--- src/rtl/rf_pkg.sv ---
// Shared constants and helpers for the rf_gen register file and its scoreboard.
package rf_pkg;

    localparam int unsigned DEFAULT_DATA_W      = 8;
    localparam int unsigned DEFAULT_NUM_REGS    = 32;
    localparam int unsigned ZERO_IDX            = 0;
    localparam int unsigned DEFAULT_EXT_IN_IDX  = 30;
    localparam int unsigned DEFAULT_EXT_OUT_IDX = 31;

    // True when a core write or reservation to addr has any architectural effect.
    function automatic logic is_writable(input int unsigned addr, input int unsigned ext_in_idx);
        return (addr != ZERO_IDX) && (addr != ext_in_idx);
    endfunction

endpackage

--- src/rtl/rf_scoreboard.sv ---
// Per-register pending bits for RAW hazard detection: set on reserve, cleared on write.
module rf_scoreboard
    import rf_pkg::*;
#(
    parameter int unsigned NUM_REGS   = DEFAULT_NUM_REGS,
    parameter int unsigned ADDR_W     = $clog2(NUM_REGS),
    parameter int unsigned EXT_IN_IDX = DEFAULT_EXT_IN_IDX,
    parameter bit          BYPASS     = 1'b1
) (
    input  logic              clk_i,
    input  logic              rst_ni,
    input  logic              rsv_en_i,
    input  logic [ADDR_W-1:0] rsv_addr_i,
    input  logic              clr_en_i,
    input  logic [ADDR_W-1:0] clr_addr_i,
    input  logic [ADDR_W-1:0] rs_addr_i,
    input  logic [ADDR_W-1:0] rt_addr_i,
    output logic              rs_pending_o,
    output logic              rt_pending_o
);

    logic [NUM_REGS-1:0] pending_q, pending_d;
    logic                rs_hit, rt_hit;

    // Reserve is applied after the clear so a same-edge collision leaves the bit set.
    always_comb begin
        pending_d = pending_q;
        if (clr_en_i) begin
            pending_d[clr_addr_i] = 1'b0;
        end
        if (rsv_en_i && is_writable(32'(rsv_addr_i), EXT_IN_IDX)) begin
            pending_d[rsv_addr_i] = 1'b1;
        end
        pending_d[0] = 1'b0;
    end

    always_ff @(posedge clk_i or negedge rst_ni) begin
        if (!rst_ni) begin
            pending_q <= '0;
        end else begin
            pending_q <= pending_d;
        end
    end

    always_comb begin
        rs_hit       = BYPASS && clr_en_i && (clr_addr_i == rs_addr_i);
        rt_hit       = BYPASS && clr_en_i && (clr_addr_i == rt_addr_i);
        rs_pending_o = pending_q[rs_addr_i] && !rs_hit && (rs_addr_i != '0);
        rt_pending_o = pending_q[rt_addr_i] && !rt_hit && (rt_addr_i != '0);
    end

endmodule

--- src/rtl/rf_gen.sv ---
// Parametrised register file with zero register, external I/O registers, optional
// write-to-read bypass and a pending scoreboard.
module rf_gen
    import rf_pkg::*;
#(
    parameter int unsigned DATA_W      = DEFAULT_DATA_W,
    parameter int unsigned NUM_REGS    = DEFAULT_NUM_REGS,
    parameter int unsigned ADDR_W      = $clog2(NUM_REGS),
    parameter int unsigned EXT_IN_IDX  = DEFAULT_EXT_IN_IDX,
    parameter int unsigned EXT_OUT_IDX = DEFAULT_EXT_OUT_IDX,
    parameter bit          BYPASS      = 1'b1
) (
    input  logic              clk_i,
    input  logic              rst_ni,
    input  logic              wr_en_i,
    input  logic [ADDR_W-1:0] wr_addr_i,
    input  logic [DATA_W-1:0] wr_data_i,
    output logic              wr_stall_o,
    input  logic [ADDR_W-1:0] rs_addr_i,
    input  logic [ADDR_W-1:0] rt_addr_i,
    output logic [DATA_W-1:0] rs_data_o,
    output logic [DATA_W-1:0] rt_data_o,
    input  logic              rsv_en_i,
    input  logic [ADDR_W-1:0] rsv_addr_i,
    output logic              rs_pending_o,
    output logic              rt_pending_o,
    input  logic              ext_valid_i,
    input  logic [DATA_W-1:0] ext_data_i,
    output logic [DATA_W-1:0] ext_out_data_o,
    output logic              ext_out_valid_o,
    input  logic              ext_out_ready_i
);

    if (EXT_IN_IDX == EXT_OUT_IDX) begin : g_err_same_idx
        $error("rf_gen: EXT_IN_IDX and EXT_OUT_IDX must differ");
    end
    if (EXT_IN_IDX == ZERO_IDX || EXT_OUT_IDX == ZERO_IDX) begin : g_err_zero_idx
        $error("rf_gen: external register index must not be 0");
    end
    if (EXT_IN_IDX >= NUM_REGS || EXT_OUT_IDX >= NUM_REGS) begin : g_err_range_idx
        $error("rf_gen: external register index out of range");
    end
    if (NUM_REGS < 4 || (NUM_REGS & (NUM_REGS - 1)) != 0) begin : g_err_num_regs
        $error("rf_gen: NUM_REGS must be a power of two, at least 4");
    end

    localparam logic [ADDR_W-1:0] ExtInAddr  = ADDR_W'(EXT_IN_IDX);
    localparam logic [ADDR_W-1:0] ExtOutAddr = ADDR_W'(EXT_OUT_IDX);

    logic [DATA_W-1:0] regs_q [NUM_REGS];
    logic [DATA_W-1:0] regs_d [NUM_REGS];
    logic              ext_out_valid_q, ext_out_valid_d;
    logic              wr_accept;
    logic              wr_effective;
    logic              byp_ok;

    assign wr_stall_o   = wr_en_i && (wr_addr_i == ExtOutAddr) && ext_out_valid_q
                          && !ext_out_ready_i;
    assign wr_accept    = wr_en_i && !wr_stall_o;
    assign wr_effective = wr_accept && is_writable(32'(wr_addr_i), EXT_IN_IDX);
    assign byp_ok       = BYPASS && wr_effective;

    always_comb begin
        regs_d = regs_q;
        if (wr_effective) begin
            regs_d[wr_addr_i] = wr_data_i;
        end
        if (ext_valid_i) begin
            regs_d[ExtInAddr] = ext_data_i;
        end
    end

    // A new write in the transfer cycle keeps valid high with the fresh data.
    always_comb begin
        ext_out_valid_d = ext_out_valid_q;
        if (wr_accept && (wr_addr_i == ExtOutAddr)) begin
            ext_out_valid_d = 1'b1;
        end else if (ext_out_valid_q && ext_out_ready_i) begin
            ext_out_valid_d = 1'b0;
        end
    end

    always_ff @(posedge clk_i or negedge rst_ni) begin
        if (!rst_ni) begin
            for (int i = 0; i < NUM_REGS; i++) begin
                regs_q[i] <= '0;
            end
            ext_out_valid_q <= 1'b0;
        end else begin
            regs_q          <= regs_d;
            ext_out_valid_q <= ext_out_valid_d;
        end
    end

    always_comb begin
        rs_data_o = regs_q[rs_addr_i];
        if (byp_ok && (rs_addr_i == wr_addr_i)) begin
            rs_data_o = wr_data_i;
        end
        if (rs_addr_i == '0) begin
            rs_data_o = '0;
        end
    end

    always_comb begin
        rt_data_o = regs_q[rt_addr_i];
        if (byp_ok && (rt_addr_i == wr_addr_i)) begin
            rt_data_o = wr_data_i;
        end
        if (rt_addr_i == '0) begin
            rt_data_o = '0;
        end
    end

    assign ext_out_data_o  = regs_q[ExtOutAddr];
    assign ext_out_valid_o = ext_out_valid_q;

    rf_scoreboard #(
        .NUM_REGS   (NUM_REGS),
        .ADDR_W     (ADDR_W),
        .EXT_IN_IDX (EXT_IN_IDX),
        .BYPASS     (BYPASS)
    ) u_scoreboard (
        .clk_i        (clk_i),
        .rst_ni       (rst_ni),
        .rsv_en_i     (rsv_en_i),
        .rsv_addr_i   (rsv_addr_i),
        .clr_en_i     (wr_accept),
        .clr_addr_i   (wr_addr_i),
        .rs_addr_i    (rs_addr_i),
        .rt_addr_i    (rt_addr_i),
        .rs_pending_o (rs_pending_o),
        .rt_pending_o (rt_pending_o)
    );

endmodule

--- config.mk ---
export PLATFORM = asap7
export DESIGN_NAME = rf_gen
export DESIGN_NICKNAME = d
export VERILOG_FILES = /design/src/rtl/rf_pkg.sv /design/src/rtl/rf_scoreboard.sv /design/src/rtl/rf_gen.sv
export SDC_FILE = /design/constraint.sdc
export NUM_CORES = 1
export LEC_CHECK = 0
export CAP_MARGIN = 30
export CORE_ASPECT_RATIO = 1.2
export CORE_MARGIN = 1
export CORE_UTILIZATION = 35
export CORNER = TC
export DETAILED_ROUTE_END_ITERATION = 8
export DONT_BUFFER_PORTS = 1
export PLACE_DENSITY = 0.51
export REMOVE_ABC_BUFFERS = 1
export SLEW_MARGIN = 20
export SYNTH_ARGS = -nofsm -noshare
export SYNTH_HDL_FRONTEND = slang
export SYNTH_SLANG_ARGS = --single-unit
--- constraint.sdc ---
# times in ps, capacitances in fF
create_clock -name clk_i -period 520 [get_ports clk_i]
set_input_delay 52 -clock clk_i [delete_from_list [all_inputs] [get_ports clk_i]]
set_output_delay 52 -clock clk_i [all_outputs]
set_load 2 [all_outputs]
==> metrics.csv <==
metric,value,unit
cell taking the most area after synthesis,DFFASRHQNx1,
gr busiest metal,M3,
Synth top area share,39.2,%
n_diodes,0,
ratio of final minimum period to clock period,97.4,%
CTS buffer count,18,
HPWL after DPL,5530,microns
"CTS clk-pin slew, worst paths",16,ps
Starting Density,35.4,%
Worst-Margin Slew,265,ps
NumNets Final,2336,
Final Hold Fails,0,
power share of the clock group,26.5,%
crit end category,output port,
pwr dens,6750,nW/um^2
number of global-route vias before repair,18300,
M2 Use GR,25.8,%
P_int,1330,uW
io pins,70,
net load switching power,652,uW
Peak VDD IR,0.00292,V
Sink Count,280,
Max Slew Vio Count,0,
PortBufs,0,
Vias/cell,8.31,
Synth Warn #,1,
die height,32.5,microns
M4 usage,2.80,%
worst path required time,468,ps
worst-path fanout max,107,
"Data arrival, critical path",455,ps
Post-CTS Setup Inserts,0,
synth top area cells,"DFFASRHQNx1 (39%), NAND2x1 (10%), OA211x2 (10%)",
Routability Congestion,0.573,
Worst Setup Start Kind,input port,
Final min period,507,ps
Finished Layout Cells,2587,
Unique masters post-synth,36,
post-route ant nets,0,
gr usage total,11.9,%
Post-CTS Resized,0,
Core Region,766,sq um
Placed Cells,2498,
largest net degree at the start of global routing,140,
Area Overhead vs Synth,8.13,%
register share of total power,42.7,%
drt first pass iters,4,
Max Freq,1.97,GHz
Vias,21500,
Worst-Skew Late Latency,90,ps
leakage,0.195,uW
Die ar.,890,sq um
hold-fix buffers at CTS,50,
final WL,9060,microns
row cnt,112,
TNS Setup,0,ps
Slew HR,17.3,%
Max-cap violations,0,
critical path class,input port to output port,
Residual DRC,0,
combinational power share,30.8,%
Hold WC Path Type,input port to register,
root buffer cell,BUFx8,
GR Util M3,26.3,%
outcome,finished clean,
DRT iter0 DRCs,502,
switching part of the total,33.0,%
final setup vio count,0,
Clock Skew,5.55,ps
die width,27.4,microns
first-pass GRT wire length,12600,microns
post-synthesis sequential area ratio,39.2,%
GRT overflow,0,
WL/cell,3.50,microns
Synth Instances,2111,
syn_area_per_cell,0.128,sq um
share of cells above drive strength 1,23.4,%
H-tree Lvls,1,
RSZ-0062 raised after global routing,false,
clock buffer depth,3,
Synth Register Bits,280,
CTS tree,built,
synthesized cell area,271,sq um
-- through the flow --
stage,total power [uW],util [%],setup slack [ps],hold slack (ps),cell area (sq um)
final,1980,38.3,13.4,5.45,293
after global routing,2040,38.3,6.25,0.520,293
after CTS,1970,37.9,92.3,0.497,290
after detailed placement,1430,36.5,95.1,54.9,279
after global placement,1420,36.2,78.8,57.8,278
after floorplan,1310,-,189,30.8,266
-- layout make-up --
cell class / instances / area [sq um]
Multi-Input combinational cell: 1421 / 139
Tap cell: 281 / 8.19
Sequential cell: 280 / 106
Tie cell: 280 / 12.2
Fill cell: 3867 / 473
Timing Repair Buffer: 81 / 11.1
Inverter: 212 / 9.33
Clock inverter: 2 / 0.160
Clock buffer: 30 / 7.13
-- Yosys cell counts (all sizes together) --
cell and n:
AO22 5, INV 212, OR4 9, NOR2 125, NAND2 323, OA221 5, AO33 6, AOI21 3
TIEHI 1, OR2 6, AND4 11, OA33 6, OAI22 13, OR3 103, AO31 1, OA211 242
XOR2 10, BUF 197, AND5 1, AO32 22, OR5 5, OA21 87, OA31 5, AO221 10
AND3 121, AND2 51, AO21 249, DFFASRHQN 280, OAI21 2
-- worst paths after layout --
path	start	to	slack [ps]	cells after the start
setup / recovery	rs_addr_i[0]	rs_data_o[1]	13	8
hold / removal	ext_out_ready_i	ext_out_valid_o$_DFFE_PN0P_	5	3
setup reg to reg	ext_out_valid_o$_DFFE_PN0P_	ext_out_data_o[5]$_DFFE_PN0P_	312	3
hold reg to reg	u_scoreboard.pending_q[8]$_DFF_PN0_	u_scoreboard.pending_q[8]$_DFF_PN0_	57	1
max in group asynchronous	rst_ni	regs_q[124]$_DFFE_PN0P_	312	5
min in group asynchronous	rst_ni	regs_q[204]$_DFFE_PN0P_	22	4
-- worst max-delay path, cell delays in order --
cell,delay (ps)
BUFx24,24
BUFx24,36
BUFx24,35
OA211x2,78
OA21x2,26
OR3x1,33
AO21x1,36
AO22x2,37
-- state kept, by name (all words and copies together), names as in the netlist --
name / flops
regs_q: 240
u_scoreboard.pending_q: 31
ext_out_data_o: 8
ext_out_valid_o: 1
-- layout by cell type (no fill, tap or decap), types with 3 or more instances in the layout --
master / instances
OR4x1: 9
BUFx8: 7
DFFASRHQNx1: 280
OAI22x1: 13
AND3x1: 121
AO21x1: 249
INVx1: 209
XOR2x2: 10
OA221x2: 5
OA21x2: 87
BUFx6f: 4
OA211x2: 242
OR3x1: 103
BUFx3: 13
NOR2x1: 125
BUFx24: 12
AO32x1: 22
NAND2x1: 323
AND2x2: 49
AND4x1: 11
AO22x2: 5
OR5x1: 5
BUFx2: 55
AOI21x1: 3
OA31x2: 5
AO221x1: 10
BUFx16f: 16
OR2x2: 6
OA33x2: 6
TIEHIx1: 280
AO33x2: 6
-- cells by family after synthesis --
| group | after synthesis | share of synthesized area, % |
|---|---|---|
| compound gates | 656 | 26.0 |
| flops | 280 | 39.2 |
| other cells | 1 | 0.0161 |
| buf+inv | 409 | 9.65 |
| xor+xnor | 10 | 0.592 |
| simple gates | 755 | 24.6 |
-- layer usage --
layer | share of wire, % | up-vias | wire (microns)
M4 | 9.2 | 152 | 834
M7 | 0 | - | 0
M2 | 35 | 12600 | 3190
M3 | 52 | 1424 | 4710
M5 | 3.5 | 4 | 318
M6 | 0.066 | 0 | 6
M1 | - | 7333 | -
-- power by group through the flow --
stage / clock (uW) / sequential, uW / combinational (uW)
after floorplan: 0 / 841 / 468
after global placement: 0 / 856 / 568
after detailed placement: 0 / 857 / 574
after CTS: 529 / 845 / 599
after global routing: 547 / 852 / 638
final: 524 / 844 / 610
(Power assumes the default switching activity.)
